### config.mk
export PLATFORM = ihp-sg13g2
export DESIGN_NAME = cnt_burst_arbiter
export DESIGN_NICKNAME = d
export VERILOG_FILES = /design/src/rtl/cnt_burst_arbiter.sv
export SDC_FILE = /design/constraint.sdc
export NUM_CORES = 1
export LEC_CHECK = 0
export BUFFER_PORTS_ARGS = -buffer_cell sg13g2_buf_2
export CAP_MARGIN = 10
export CORE_ASPECT_RATIO = 2
export CORE_MARGIN = 20
export CORE_UTILIZATION = 23
export CTS_CLUSTER_SIZE = 6
export DETAILED_ROUTE_END_ITERATION = 8
export MAX_ROUTING_LAYER = Metal4
export PLACE_DENSITY = 0.44
export SLEW_MARGIN = 20
export SYNTH_ARGS = -nofsm -noshare
export SYNTH_HDL_FRONTEND = slang
export SYNTH_SLANG_ARGS = --single-unit
### constraint.sdc
create_clock -name clk -period 1.1 [get_ports clk]
set_input_delay 0.165 -clock clk [delete_from_list [all_inputs] [get_ports clk]]
set_output_delay 0.165 -clock clk [all_outputs]
set_load 0.02 [all_outputs]
### src/rtl/cnt_burst_arbiter.sv
// Round-robin arbiter that lends one shared event counter to NREQ requesters,
// running a clear / N-pulse / capture / stop burst on behalf of each winner.
module cnt_burst_arbiter #(
  parameter int NREQ = 4,
  parameter int CW   = 8,
  parameter int GAP  = 1
) (
  input  logic              clk,
  input  logic              res,
  input  logic [NREQ-1:0]   req,
  input  logic [NREQ*CW-1:0] len,
  output logic [NREQ-1:0]   gnt,
  output logic [NREQ-1:0]   done,
  output logic [CW-1:0]     result,
  output logic              err,
  output logic              busy,
  output logic              cnt_res,
  output logic              cnt_stop,
  output logic              cnt_vin,
  input  logic [CW-1:0]     cnt_data
);

  localparam int IW = $clog2(NREQ);
  localparam int GW = (GAP > 1) ? $clog2(GAP) : 1;

  typedef enum logic [2:0] {
    IDLE,
    CLEAR,
    VIN_HI,
    VIN_LO,
    CAPTURE,
    STOP
  } state_t;

  state_t           state_q;
  logic [IW-1:0]    last_q;
  logic [CW-1:0]    rem_q;
  logic [CW-1:0]    exp_q;
  logic [GW-1:0]    gap_q;
  logic [NREQ-1:0]  gnt_q;
  logic [NREQ-1:0]  done_q;
  logic [CW-1:0]    result_q;
  logic             err_q;
  logic             busy_q;
  logic             cntRes_q;
  logic             cntStop_q;
  logic             cntVin_q;

  logic             winValid_d;
  logic [IW-1:0]    winIdx_d;
  logic [CW-1:0]    lenSel_d;
  int               idx;

  // Search last+1, last+2, ... so the nearest requester after the previous
  // winner takes priority; scanning downward lets the smallest offset win.
  always_comb begin
    winValid_d = 1'b0;
    winIdx_d   = '0;
    lenSel_d   = '0;
    idx        = 0;
    for (int k = NREQ; k >= 1; k--) begin
      idx = (int'(last_q) + k) % NREQ;
      if (req[IW'(idx)]) begin
        winValid_d = 1'b1;
        winIdx_d   = IW'(idx);
      end
    end
    for (int i = 0; i < NREQ; i++) begin
      if (IW'(i) == winIdx_d) lenSel_d = len[i*CW +: CW];
    end
  end

  // Each output register is loaded on the edge that enters the state in which
  // it must be visible, so every output is a clean flop.
  always_ff @(posedge clk) begin
    if (res) begin
      state_q   <= IDLE;
      last_q    <= IW'(NREQ - 1);
      rem_q     <= '0;
      exp_q     <= '0;
      gap_q     <= '0;
      gnt_q     <= '0;
      done_q    <= '0;
      result_q  <= '0;
      err_q     <= 1'b0;
      busy_q    <= 1'b0;
      cntRes_q  <= 1'b1;
      cntStop_q <= 1'b0;
      cntVin_q  <= 1'b0;
    end else begin
      case (state_q)
        IDLE: begin
          cntRes_q <= 1'b0;
          if (winValid_d) begin
            rem_q    <= lenSel_d;
            exp_q    <= lenSel_d;
            last_q   <= winIdx_d;
            gnt_q    <= NREQ'(1) << winIdx_d;
            busy_q   <= 1'b1;
            cntRes_q <= 1'b1;
            state_q  <= CLEAR;
          end
        end
        CLEAR: begin
          cntRes_q <= 1'b0;
          if (rem_q != '0) begin
            cntVin_q <= 1'b1;
            state_q  <= VIN_HI;
          end else begin
            state_q  <= CAPTURE;
          end
        end
        VIN_HI: begin
          cntVin_q <= 1'b0;
          if (rem_q != '0) rem_q <= rem_q - CW'(1);
          gap_q    <= GW'(GAP - 1);
          state_q  <= VIN_LO;
        end
        VIN_LO: begin
          if (gap_q != '0) begin
            gap_q <= gap_q - GW'(1);
          end else if (rem_q != '0) begin
            cntVin_q <= 1'b1;
            state_q  <= VIN_HI;
          end else begin
            state_q  <= CAPTURE;
          end
        end
        // Sample the counter before stop is raised, since stop clears it.
        CAPTURE: begin
          result_q  <= cnt_data;
          err_q     <= (cnt_data != exp_q);
          done_q    <= gnt_q;
          cntStop_q <= 1'b1;
          state_q   <= STOP;
        end
        STOP: begin
          gnt_q     <= '0;
          done_q    <= '0;
          err_q     <= 1'b0;
          busy_q    <= 1'b0;
          cntStop_q <= 1'b0;
          state_q   <= IDLE;
        end
        default: state_q <= IDLE;
      endcase
    end
  end

  assign gnt      = gnt_q;
  assign done     = done_q;
  assign result   = result_q;
  assign err      = err_q;
  assign busy     = busy_q;
  assign cnt_res  = cntRes_q;
  assign cnt_stop = cntStop_q;
  assign cnt_vin  = cntVin_q;

endmodule

### ihp-sg13g2_excerpts/config.mk
# Some lines of ihp-sg13g2/config.mk
# A value set with ?= is a default, which the design's own settings replace.
export DONT_USE_CELLS += \
sg13g2_lgcp_1 \
sg13g2_sighold \
sg13g2_slgcp_1 \
sg13g2_dfrbp_2
export MIN_ROUTING_LAYER    ?= Metal2
export MAX_ROUTING_LAYER    ?= Metal5
### ihp-sg13g2_excerpts/tech.lef
# Some lines of ihp-sg13g2/lef/sg13g2_tech.lef
LAYER Metal2
  TYPE ROUTING ;
  DIRECTION VERTICAL ;
  PITCH 0.48 ;
  WIDTH 0.20 ;
END Metal2
LAYER Metal3
  TYPE ROUTING ;
  DIRECTION HORIZONTAL ;
  PITCH 0.42 ;
  WIDTH 0.20 ;
END Metal3
LAYER Metal4
  TYPE ROUTING ;
  DIRECTION VERTICAL ;
  PITCH 0.48 ;
  WIDTH 0.20 ;
END Metal4
LAYER Metal5
  TYPE ROUTING ;
  DIRECTION HORIZONTAL ;
  PITCH 0.42 ;
  WIDTH 0.20 ;
END Metal5
# Some lines of ihp-sg13g2/lef/sg13g2_stdcell.lef
SITE CoreSite
  CLASS CORE ;
  SIZE 0.48 BY 3.78 ;
END CoreSite
### ihp-sg13g2_excerpts/setRC.tcl
# Some lines of ihp-sg13g2/setRC.tcl
# Resistance in kohm and capacitance in pF, per um of wire. Final timing uses extracted values instead.
set_layer_rc -layer Metal2 -resistance 2.53519E-03 -capacitance 1.69121E-04
set_layer_rc -layer Metal3 -resistance 1.54329E-03 -capacitance 1.82832E-04
set_layer_rc -layer Metal4 -resistance 6.31424E-04 -capacitance 1.66454E-04
set_layer_rc -layer Metal5 -resistance 6.84051E-04 -capacitance 8.57431E-05
set_wire_rc -signal -resistance 2.07259E-03 -capacitance 1.73072E-04
set_wire_rc -clock -resistance 2.48603E-03 -capacitance 1.44812E-04
### ihp-sg13g2_excerpts/cells.lib
/* Excerpt of the cell library that the flow read, with its values unchanged. It holds, for a
   selection of cell families, the type with the most total area after synthesis (run 1). Some cells
   of the worst setup path after synthesis (run 1) are included. Some of that path's arcs have their
   delay table, with only the index points near the path's slews and loads. Further tables are
   examples, with their first few index points only. Everything else is left out. */
/* ihp-sg13g2/lib/sg13g2_stdcell_typ_1p20V_25C.lib */
library (sg13g2_stdcell_typ_1p20V_25C) {
  delay_model : table_lookup;
  capacitive_load_unit (1,pf);
  leakage_power_unit : "1pW";
  time_unit : "1ns";
  voltage_unit : "1V";
  nom_temperature : 25;
  nom_voltage : 1.2;
  operating_conditions (sg13g2_stdcell_typ_1p20V_25C) {
    process : 1;
    temperature : 25;
    voltage : 1.2;
  }
  lu_table_template (TIMING_DELAY_7x7ds1) {
    variable_1 : input_net_transition;
    variable_2 : total_output_net_capacitance;
  }
  power_lut_template (passive_POWER_7x1ds1) {
    variable_1 : input_transition_time;
  }
  cell (sg13g2_buf_4) {
    area : 14.5152;
    pin (X) {
      direction : "output";
      function : "A";
      max_capacitance : 1.2;
      timing () {
        related_pin : "A";
        timing_sense : positive_unate;
        timing_type : combinational;
        cell_fall (TIMING_DELAY_7x7ds1) {
          index_1 ("0.0186, 0.0966");
          index_2 ("0.001, 0.0936");
          values ( \
            "0.0624446, 0.126646", \
            "0.0998451, 0.165055" \
          );
        }
      }
    }
    pin (A) {
      direction : "input";
      capacitance : 0.00370215;
    }
  }
  cell (sg13g2_buf_8) {
    area : 23.5872;
    pin (X) {
      direction : "output";
      function : "A";
      max_capacitance : 2.4;
      timing () {
        related_pin : "A";
        timing_sense : positive_unate;
        timing_type : combinational;
        cell_rise (TIMING_DELAY_7x7ds1) {
          index_1 ("0.0186, 0.0966, 0.174, 0.3294");
          index_2 ("0.001, 0.1872");
          values ( \
            "0.0558704, 0.128711", \
            "0.0936785, 0.167695", \
            "0.118276, 0.194256", \
            "0.153844, 0.234287" \
          );
        }
      }
    }
    pin (A) {
      direction : "input";
      capacitance : 0.00856578;
    }
  }
  cell (sg13g2_dfrbpq_1) {
    area : 48.9888;
    cell_leakage_power : 510.516;
    pin (Q) {
      direction : "output";
      function : "IQ";
      max_capacitance : 0.3;
      timing () {
        related_pin : "CLK";
        timing_sense : non_unate;
        timing_type : rising_edge;
        cell_fall (TIMING_DELAY_7x7ds1) {
          index_1 ("0.0186, 0.0966");
          index_2 ("0.001, 0.0234, 0.039");
          values ( \
            "0.154285, 0.209118, 0.243731", \
            "0.191894, 0.246853, 0.281603" \
          );
        }
      }
    }
    pin (CLK) {
      direction : "input";
      capacitance : 0.00276968;
      internal_power () {
        rise_power (passive_POWER_7x1ds1) {
          index_1 ("0.0186, 0.0966");
          values ( \
            "0.0110468, 0.0106605" \
          );
        }
      }
    }
    pin (D) {
      direction : "input";
      capacitance : 0.00141962;
    }
    pin (RESET_B) {
      direction : "input";
      capacitance : 0.00508666;
    }
    ff (IQ,IQN) {
      clear : "RESET_B'";
      clocked_on : "CLK";
      next_state : "D";
    }
  }
  cell (sg13g2_mux2_1) {
    area : 18.144;
    cell_leakage_power : 246.339;
    pin (X) {
      direction : "output";
      function : "(!S*A0)+(S*A1)";
      max_capacitance : 0.3;
      timing () {
        related_pin : "A1";
        timing_sense : positive_unate;
        timing_type : combinational;
        cell_fall (TIMING_DELAY_7x7ds1) {
          index_1 ("0.0186, 0.0966");
          index_2 ("0.001, 0.0234");
          values ( \
            "0.0969935, 0.171768", \
            "0.128675, 0.204437" \
          );
        }
      }
    }
    pin (A0) {
      direction : "input";
      capacitance : 0.00278055;
    }
    pin (A1) {
      direction : "input";
      capacitance : 0.00288461;
    }
    pin (S) {
      direction : "input";
      capacitance : 0.00505031;
    }
  }
  cell (sg13g2_nand2_1) {
    area : 7.2576;
    cell_leakage_power : 81.2456;
    pin (Y) {
      direction : "output";
      function : "!(A*B)";
      max_capacitance : 0.3;
    }
    pin (A) {
      direction : "input";
      capacitance : 0.00288593;
    }
    pin (B) {
      direction : "input";
      capacitance : 0.00297812;
    }
  }
  cell (sg13g2_nand4_1) {
    area : 10.8864;
    pin (Y) {
      direction : "output";
      function : "!(A*B*C*D)";
      max_capacitance : 0.3;
      timing () {
        related_pin : "B";
        timing_sense : negative_unate;
        timing_type : combinational;
        cell_rise (TIMING_DELAY_7x7ds1) {
          index_1 ("0.0186, 0.0966");
          index_2 ("0.001, 0.0234, 0.039");
          values ( \
            "0.0312434, 0.0946567, 0.137975", \
            "0.059887, 0.138172, 0.182566" \
          );
        }
      }
    }
    pin (A) {
      direction : "input";
      capacitance : 0.00287103;
    }
    pin (B) {
      direction : "input";
      capacitance : 0.00301034;
    }
    pin (C) {
      direction : "input";
      capacitance : 0.00302907;
    }
    pin (D) {
      direction : "input";
      capacitance : 0.00299934;
    }
  }
  cell (sg13g2_nor2_2) {
    area : 10.8864;
    pin (Y) {
      direction : "output";
      function : "!(A+B)";
      max_capacitance : 0.3;
      timing () {
        related_pin : "B";
        timing_sense : negative_unate;
        timing_type : combinational;
        cell_rise (TIMING_DELAY_7x7ds1) {
          index_1 ("0.0186, 0.0966");
          index_2 ("0.0234, 0.039");
          values ( \
            "0.0993172, 0.144975", \
            "0.133242, 0.179925" \
          );
        }
      }
    }
    pin (A) {
      direction : "input";
      capacitance : 0.00580332;
    }
    pin (B) {
      direction : "input";
      capacitance : 0.00560432;
    }
  }
  cell (sg13g2_or4_1) {
    area : 14.5152;
    pin (X) {
      direction : "output";
      function : "(A+B+C+D)";
      max_capacitance : 0.3;
      timing () {
        related_pin : "A";
        timing_sense : positive_unate;
        timing_type : combinational;
        cell_fall (TIMING_DELAY_7x7ds1) {
          index_1 ("0.0186, 0.0966, 0.174");
          index_2 ("0.001, 0.0234, 0.039");
          values ( \
            "0.186325, 0.273292, 0.314355", \
            "0.21251, 0.299456, 0.341238", \
            "0.231399, 0.318971, 0.360401" \
          );
        }
      }
    }
    pin (A) {
      direction : "input";
      capacitance : 0.00258785;
    }
    pin (B) {
      direction : "input";
      capacitance : 0.00249715;
    }
    pin (C) {
      direction : "input";
      capacitance : 0.00246439;
    }
    pin (D) {
      direction : "input";
      capacitance : 0.00238229;
    }
  }
}
Use of the excerpt's cells after synthesis (run 1)
Instances and area
  dfrbpq_1: number 42, area of all instances 2057.5 um^2
  mux2_1: number 16, area of all instances 290.3 um^2
  nand2_1: number 40, area of all instances 290.3 um^2
  nand4_1: number 21, area of all instances 228.6 um^2
  buf_8: number 2, area of all instances 47.2 um^2
  or4_1: number 3, area of all instances 43.5 um^2
  buf_4: number 1, area of all instances 14.5 um^2
  nor2_2: number 1, area of all instances 10.9 um^2
  other types (22): number 212, area of all instances 1897.7 um^2
  all cells: number 338, area of all instances 4880.6 um^2

Cell delays on the worst setup path before layout (run 1)
Ideal clock, no wire load.
Start of the path
  path kind: register -> register
  launch clock arrival: 0.0000 ns
Arc by arc
  dfrbpq_1: timing arc CLK -> Q, edge in and out rise -> fall, slew at the input 0.0000 ns, fanout 1, output load 0.0084 pF, cell delay 0.1635 ns, output arrival 0.1635 ns
  buf_8: timing arc A -> X, edge in and out fall -> fall, slew at the input 0.0358 ns, fanout 9, output load 0.0251 pF, cell delay 0.0797 ns, output arrival 0.2432 ns
  or4_1: timing arc A -> X, edge in and out fall -> fall, slew at the input 0.0255 ns, fanout 1, output load 0.0036 pF, cell delay 0.1985 ns, output arrival 0.4417 ns
  buf_4: timing arc A -> X, edge in and out fall -> fall, slew at the input 0.0439 ns, fanout 8, output load 0.0246 pF, cell delay 0.0910 ns, output arrival 0.5328 ns
  nor2_2: timing arc B -> Y, edge in and out fall -> rise, slew at the input 0.0343 ns, fanout 7, output load 0.0274 pF, cell delay 0.1180 ns, output arrival 0.6508 ns
  buf_8: timing arc A -> X, edge in and out rise -> rise, slew at the input 0.1304 ns, fanout 10, output load 0.0312 pF, cell delay 0.1166 ns, output arrival 0.7674 ns
  nand4_1: timing arc D -> Y, edge in and out rise -> fall, slew at the input 0.0339 ns, fanout 1, output load 0.0028 pF, cell delay 0.1027 ns, output arrival 0.8701 ns
  mux2_1: timing arc A1 -> X, edge in and out fall -> fall, slew at the input 0.0790 ns, fanout 2, output load 0.0058 pF, cell delay 0.1378 ns, output arrival 1.0079 ns
  nand4_1: timing arc B -> Y, edge in and out fall -> rise, slew at the input 0.0444 ns, fanout 1, output load 0.0014 pF, cell delay 0.0420 ns, output arrival 1.0498 ns
At the end point
  data arrival time: 1.0498 ns
  data required time: 0.9783 ns
  slack: -0.0715 ns

==> results of run 1 <==
-- worst min path at each step --
stage | endpoint | slack [ns] | depth (start not counted)
floorplan | result[0]$_SDFFE_PP0P_ | 0.27 | 2
global placement | err$_SDFFE_PP0P_ | 0.28 | 2
detailed placement | done[3]$_SDFFE_PP0P_ | 0.29 | 2
CTS | result[7]$_SDFFE_PP0P_ | 0.16 | 3
global route | result[2]$_SDFFE_PP0P_ | 0.17 | 3
finish | result[1]$_SDFFE_PP0P_ | 0.18 | 3
-- worst max-delay path: cells and delay by family (launching register included) --
family / cells / cell delay [ns]
simple gates: 4 / 0.45
flops: 1 / 0.22
buf+inv: 2 / 0.21
compound gates: 1 / 0.14
-- sequential cells by signal, indices dropped and copies added (netlist names) --
register / flops
cnt_vin: 1
cnt_stop: 1
last_q: 2
rem_q: 8
cnt_res: 1
busy: 1
done: 4
state_q: 3
err: 1
result: 8
exp_q: 8
gnt: 4
-- logic make-up after synthesis --
| kind of cell | synth area share, % |
|---|---|
| simple gates | 30.1 |
| mux | 5.95 |
| flops | 42.2 |
| compound gates | 12.6 |
| other cells | 0.149 |
| buf+inv | 6.65 |
| xor+xnor | 2.38 |
-- Yosys cell counts (5+ instances only) --
master,number,area (sq um)
sg13g2_a21oi_1,26,236
sg13g2_buf_1,12,87.1
sg13g2_buf_2,5,45.4
sg13g2_dfrbpq_1,42,2060
sg13g2_inv_1,24,131
sg13g2_mux2_1,16,290
sg13g2_nand2_1,40,290
sg13g2_nand2b_1,11,99.8
sg13g2_nand3_1,22,200
sg13g2_nand4_1,21,229
sg13g2_nor2_1,18,131
sg13g2_nor2b_1,5,45.4
sg13g2_nor3_1,24,218
sg13g2_nor4_1,7,76.2
sg13g2_o21ai_1,29,263
sg13g2_xor2_1,8,116
-- power breakdown --
part | switching [W] | internal [W]
Clock | 0.000423 | 0.000617
Combinational | 0.00106 | 0.00102
Sequential | 0.000190 | 0.00252
Total | 0.00168 | 0.00416
-- routing by layer --
metal,wire (um),part of all wire [%],GRT usage (%)
Metal4,261,1.9,0
Metal2,8150,60,14.9
Metal3,5160,38,7.27
Metal5,0,0,-
-- layout make-up --
type / instances / share of cell area (%)
Sequential cell: 42 / 30.3
Tie cell: 42 / 4.47
Clock inverter: 6 / 0.479
Multi-Input combinational cell: 251 / 38.8
Inverter: 24 / 1.92
Clock buffer: 9 / 3.11
Timing Repair Buffer: 147 / 21.0
-- through the flow --
stage / setup slack [ns] / hold WS (ns) / setup TNS, ns / instance area, sq um / util (%)
detailed placement: -0.138 / 0.289 / -2.34 / 6310 / 30.7
finish: -0.0445 / 0.176 / -0.240 / 6820 / 33.1
floorplan: -0.0149 / 0.271 / -0.155 / 5190 / -
global placement: -0.163 / 0.284 / -2.43 / 6310 / 30.7
CTS: -0.0480 / 0.161 / -0.416 / 6680 / 32.5
global route: -0.111 / 0.166 / -1.47 / 6820 / 33.1
-- what timing repair did --
item,4_1_cts,5_1_grt
setup endpoints to repair,23,31
pin swaps,15,12
setup buffers,1,1
gates resized for setup,22,27
hold buffers,0,0
-- cell usage in the layout (no fill, tap or decap), types with 3 or more instances in the layout --
cell type	n
sg13g2_buf_2	90
sg13g2_tiehi	42
sg13g2_buf_1	42
sg13g2_nand2_1	39
sg13g2_dfrbpq_1	38
sg13g2_inv_1	30
sg13g2_o21ai_1	29
sg13g2_a21oi_1	25
sg13g2_nand3_1	22
sg13g2_nand4_1	21
sg13g2_buf_8	19
sg13g2_nor2_1	17
sg13g2_nor3_1	14
sg13g2_mux2_1	12
sg13g2_nor3_2	10
sg13g2_nand2b_1	9
sg13g2_xor2_1	8
sg13g2_nor2b_1	5
sg13g2_nor4_2	5
sg13g2_buf_4	5
sg13g2_mux2_2	4
sg13g2_dfrbpq_2	4
sg13g2_or2_1	3
sg13g2_and3_1	3
sg13g2_or4_1	3
sg13g2_nor4_1	3
sg13g2_a22oi_1	3
==> results.yml, run 1 <==
status:
  run_status: "finished with violations"
  violations: "setup timing"
cts:
  cts.clk_slew.worst_paths_ns: 0.03
  clockRootBuffer: "sg13g2_buf_8"
  cts_buffers: 9
  clock_tree.buffer_depth: 2
  cts-htree-levels: 3
  clock_sinks: 42
  cts_tree: "built"
  clkLatencyLatePin_ns: 0.18
grt:
  grt_start_max_net_pins: 9
  grt.overflow.total: 0
  grt_pass1_wl_um: 19900
  number_of_global_route_vias_before_repair: 2856
  grt_total_usage_pct: 7.37
  grt_antenna_before_repair: 0
setup_path:
  timing.critical_path.required_ns: 1.15
  worst-path-max-fanout: 5
  timing.critical_path.arrival_ns: 1.20
  timing.setup.critical_path_class: "reg -> reg"
  critPathLaunchType: "flop"
  cp_cell_sequence: "nand2b_1, buf_1, nand2b_2, buf_8, nor3_1, o21ai_1, nand3_1"
  worst_r2r_path_depth: 7
  worst_setup_path_endpoint: "rem_q[0]$_SDFFE_PP0P_"
  cp-startpoint: "state_q[2]$_SDFFE_PP0P_"
  worst_path_largest_cell_delay_ns: 0.22
  r2r_slack_ns: -0.04
  slowest_stage: "sg13g2_dfrbpq_1"
  reg2reg_to: "rem_q[0]$_SDFFE_PP0P_"
  critical_path.reg2reg.startpoint: "state_q[2]$_SDFFE_PP0P_"
  crit_path_capture_type: "flop"
routing:
  via_count: 2851
  post_drt_wl_per_cell_um: 26.0
  vias_per_cell: 5.47
  remaining_drc_errors: 0
  wirelength_um: 13600
  drtPass1Iterations: 4
  dr.first_iter.drc_count: 148
  detail-route-antenna-nets: 0
synthesis:
  yosys_most_used_dff: "sg13g2_dfrbpq_1"
  ys_seq_area_share_pct: 42.2
  synthesis.yosys.warnings: 1
  yosysUniqueCellTypes: 30
  netlist_area_sq_um: 4880
  syn_inst: 338
  synthesis.area_per_instance_sq_um: 14.4
  postSynthRegisterBits: 42
final_layout:
  fin_nets: 563
  multiInputGateArea_sq_um: 2640
  post_layout_nonfiller_instances: 521
  post_route_cells_drive_above_1_share_pct: 28.2
  fill_cells: 1443
  antennaDiodeCount: 0
  regArea_sq_um: 2060
  layout_overhead_on_the_synthesized_area_pct: 39.7
die:
  num_tap_cells: 0
  row_count: 53
  dieWidth_um: 143
  core_area_sq_um: 20600
  start_util_pct: 23.7
  dieHeight_um: 246
  ioPinCount: 67
  area_of_the_die_sq_um: 35200
power_and_ir_drop:
  cellPowerDensity_nw_per_um2: 856
  max-vdd-ir-drop_uv: 7380
  cellLeakagePower_nw: 882
  post-layout-total-power_w: 0.00583
sta:
  unrepaired_setup_endpoints_after_global_routing: "true"
  report.final.setup_viol: 13
  layout_worst_path_cycle_share_pct: 104
  worst-slew-pin-transition_ns: 0.199
  drv_fanout: 0
  final_max_slew_viol_count: 0
  final-hold-violation-count: 0
  fmaxAchievable_mhz: 874
  layout_min_cycle_time_ns: 1.14
  final.setup_skew_ns: 0.00319
  worst_slew_margin_pct: 92.1
  finalWorstSetupSlack_ns: -0.0445
placement:
  post-dp-hpwl_um: 11600
  port-buffer-count: 66
  routabilityCongestion: 0.659
  dpl.cell_count: 504
min_path:
  hold_start: "cnt_data[1]"
  min-delay-path-class: "in -> reg"
flow_run:
  maxcap_violations: 0
Power figures use the tool's default switching activity.
==> inputs of run 2 (changes only) <==
--- a/config.mk
+++ b/config.mk
@@ -7,13 +7,15 @@
 export LEC_CHECK = 0
 export BUFFER_PORTS_ARGS = -buffer_cell sg13g2_buf_2
 export CAP_MARGIN = 10
+export CELL_PAD_IN_SITES_DETAIL_PLACEMENT = 1
+export CELL_PAD_IN_SITES_GLOBAL_PLACEMENT = 2
 export CORE_ASPECT_RATIO = 2
 export CORE_MARGIN = 20
 export CORE_UTILIZATION = 23
 export CTS_CLUSTER_SIZE = 6
 export DETAILED_ROUTE_END_ITERATION = 8
 export MAX_ROUTING_LAYER = Metal4
-export PLACE_DENSITY = 0.44
+export PLACE_DENSITY = 0.63
 export SLEW_MARGIN = 20
 export SYNTH_ARGS = -nofsm -noshare
 export SYNTH_HDL_FRONTEND = slang
==> run 2 against run 1 <==
  * The flow still finishes with violations (setup timing)
  * Non-clock buffer count grew 6
  * Register-to-register slack lost 0.02 ns
  * Global-route usage grew 0.21 points
  * Cell count grew 1.2%
  * Clock power is essentially flat
  * Critical path type unchanged
  * Critical endpoint is now rem_q[2]$_SDFFE_PP0P_
==> results.yml, run 2 (synthesized netlist as in run 1, its figures left out) <==
status:
  run_status: "finished with violations"
  violations: "setup timing"
die:
  dieWidth_um: 143
  num_tap_cells: 0
  core_area_sq_um: 20600
  area_of_the_die_sq_um: 35200
  row_count: 53
  start_util_pct: 23.7
  ioPinCount: 67
  dieHeight_um: 246
sta:
  worst-slew-pin-transition_ns: 0.220
  fmaxAchievable_mhz: 862
  final-hold-violation-count: 0
  finalWorstSetupSlack_ns: -0.0601
  layout_worst_path_cycle_share_pct: 105
  unrepaired_setup_endpoints_after_global_routing: "true"
  final.setup_skew_ns: 0.00495
  totalNegativeSetupSlack_ns: -0.318
  final_max_slew_viol_count: 0
  worst_slew_margin_pct: 91.2
  report.final.setup_viol: 12
  layout_min_cycle_time_ns: 1.16
  drv_fanout: 0
setup_path:
  timing.critical_path.arrival_ns: 1.21
  timing.critical_path.required_ns: 1.15
  critPathLaunchType: "flop"
  worst-path-max-fanout: 7
  crit_path_capture_type: "flop"
  r2r_slack_ns: -0.06
  timing.setup.critical_path_class: "reg -> reg"
routing:
  drtPass1Iterations: 4
  post_drt_wl_per_cell_um: 26.3
  wirelength_um: 13900
  detail-route-antenna-nets: 0
  dr.first_iter.drc_count: 114
  via_count: 2824
  vias_per_cell: 5.36
  remaining_drc_errors: 0
power_and_ir_drop:
  cellPowerDensity_nw_per_um2: 849
  switching_power_w: 0.00166
  max-vdd-ir-drop_uv: 9820
  cellLeakagePower_nw: 839
  p_sw_share_pct: 28.2
  sequentialPowerShare_pct: 45.6
  combPwrFrac_pct: 36.7
  portion_of_total_power_attributed_to_the_clock_network_pct: 17.7
  intPower_w: 0.00422
cts:
  cts-htree-levels: 3
  clock_sinks: 42
  clockRootBuffer: "sg13g2_buf_8"
  cts.clk_slew.worst_paths_ns: 0.03
  cts_tree: "built"
  clkLatencyLatePin_ns: 0.18
  cts_buffers: 9
  clock_tree.buffer_depth: 2
min_path:
  min-delay-path-class: "in -> reg"
final_layout:
  multiInputGateArea_sq_um: 2580
  post_route_cells_drive_above_1_share_pct: 26.9
  fill_cells: 1567
  layout_overhead_on_the_synthesized_area_pct: 42.0
  antennaDiodeCount: 0
  fin_nets: 569
  regArea_sq_um: 2070
  layout.cells.most_common: "sg13g2_buf_2"
  most-common-layout-cells: "sg13g2_buf_2, sg13g2_buf_1, sg13g2_tiehi"
grt:
  grt.overflow.total: 0
  grt_pass1_wl_um: 21000
  grt_antenna_before_repair: 0
  grt_start_max_net_pins: 9
  grt_total_usage_pct: 7.58
  number_of_global_route_vias_before_repair: 3122
placement:
  pre_cts_slack_ns: -0.163
  routabilityCongestion: 0.665
  port-buffer-count: 66
  post-dp-hpwl_um: 11800
flow_run:
  maxcap_violations: 0
-- run 2: cell count changes in the layout (fill, tap and decap cells not counted), sizes merged --
cell	before	now
buf	156	162
-- run 2: area by class of cell --
| class | instances | area share (%) |
|---|---|---|
| clock buffers | 9 | 3.06 |
| clock inverters | 6 | 0.471 |
| inverters | 24 | 1.91 |
| multi-input cells | 251 | 37.2 |
| flip-flops and latches | 42 | 29.8 |
| tie cells | 42 | 4.40 |
| repair buffers | 153 | 23.1 |
-- run 2: worst paths after layout --
path	from	endpoint	cells after the start
worst min register to register	done[0]$_SDFFE_PP0P_	done[0]$_SDFFE_PP0P_	2
worst min-delay path	cnt_data[2]	result[2]$_SDFFE_PP0P_	3
worst max register to register	state_q[1]$_SDFFE_PP0P_	rem_q[2]$_SDFFE_PP0P_	7
worst max-delay path	state_q[1]$_SDFFE_PP0P_	rem_q[2]$_SDFFE_PP0P_	7
-- run 2: layer usage --
layer	routed length (um)	global-route usage [%]	vias to the layer above
Metal1	-	-	1557
Metal2	8130	15.3	1234
Metal3	5450	7.33	33
Metal4	295	0.192	0
Metal5	0	-	-
-- run 2: power by group through the flow --
stage	Sequential (W)	Combinational [W]	Clock, W
floorplan	0.00269	0.00105	0
global placement	0.00270	0.00199	0
detailed placement	0.00269	0.00201	0
CTS	0.00269	0.00209	0.00108
global route	0.00271	0.00238	0.00115
finish	0.00268	0.00216	0.00104
-- run 2: repair_timing --
action	4_1_cts	5_1_grt
gates resized for setup	18	23
setup buffers	4	4
hold buffers	0	0
pin swaps	16	9
endpoints found under the setup margin	19	31
-- run 2: per-stage QoR --
| step | power (W) | instances | util, % | hold slack [ns] | instance area, sq um |
|---|---|---|---|---|---|
| 4_1_cts | 0.00586 | 524 | 33.1 | 0.153 | 6810 |
| 3_3_place_gp | 0.00469 | 506 | 31.4 | 0.280 | 6460 |
| 5_1_grt | 0.00624 | 527 | 33.7 | 0.155 | 6930 |
| 6_report | 0.00589 | 527 | 33.7 | 0.172 | 6930 |
| 2_1_floorplan | 0.00373 | 379 | - | 0.271 | 5190 |
| 3_5_place_dp | 0.00471 | 506 | 31.4 | 0.286 | 6460 |
-- run 2: critical path: stages, from the launching register on --
cell             delay (ns)
sg13g2_dfrbpq_2        0.20
sg13g2_or4_1           0.23
sg13g2_nor2_2          0.10
sg13g2_buf_8           0.10
sg13g2_buf_8           0.07
sg13g2_nand4_1         0.09
sg13g2_mux2_2          0.18
sg13g2_nand4_1         0.06
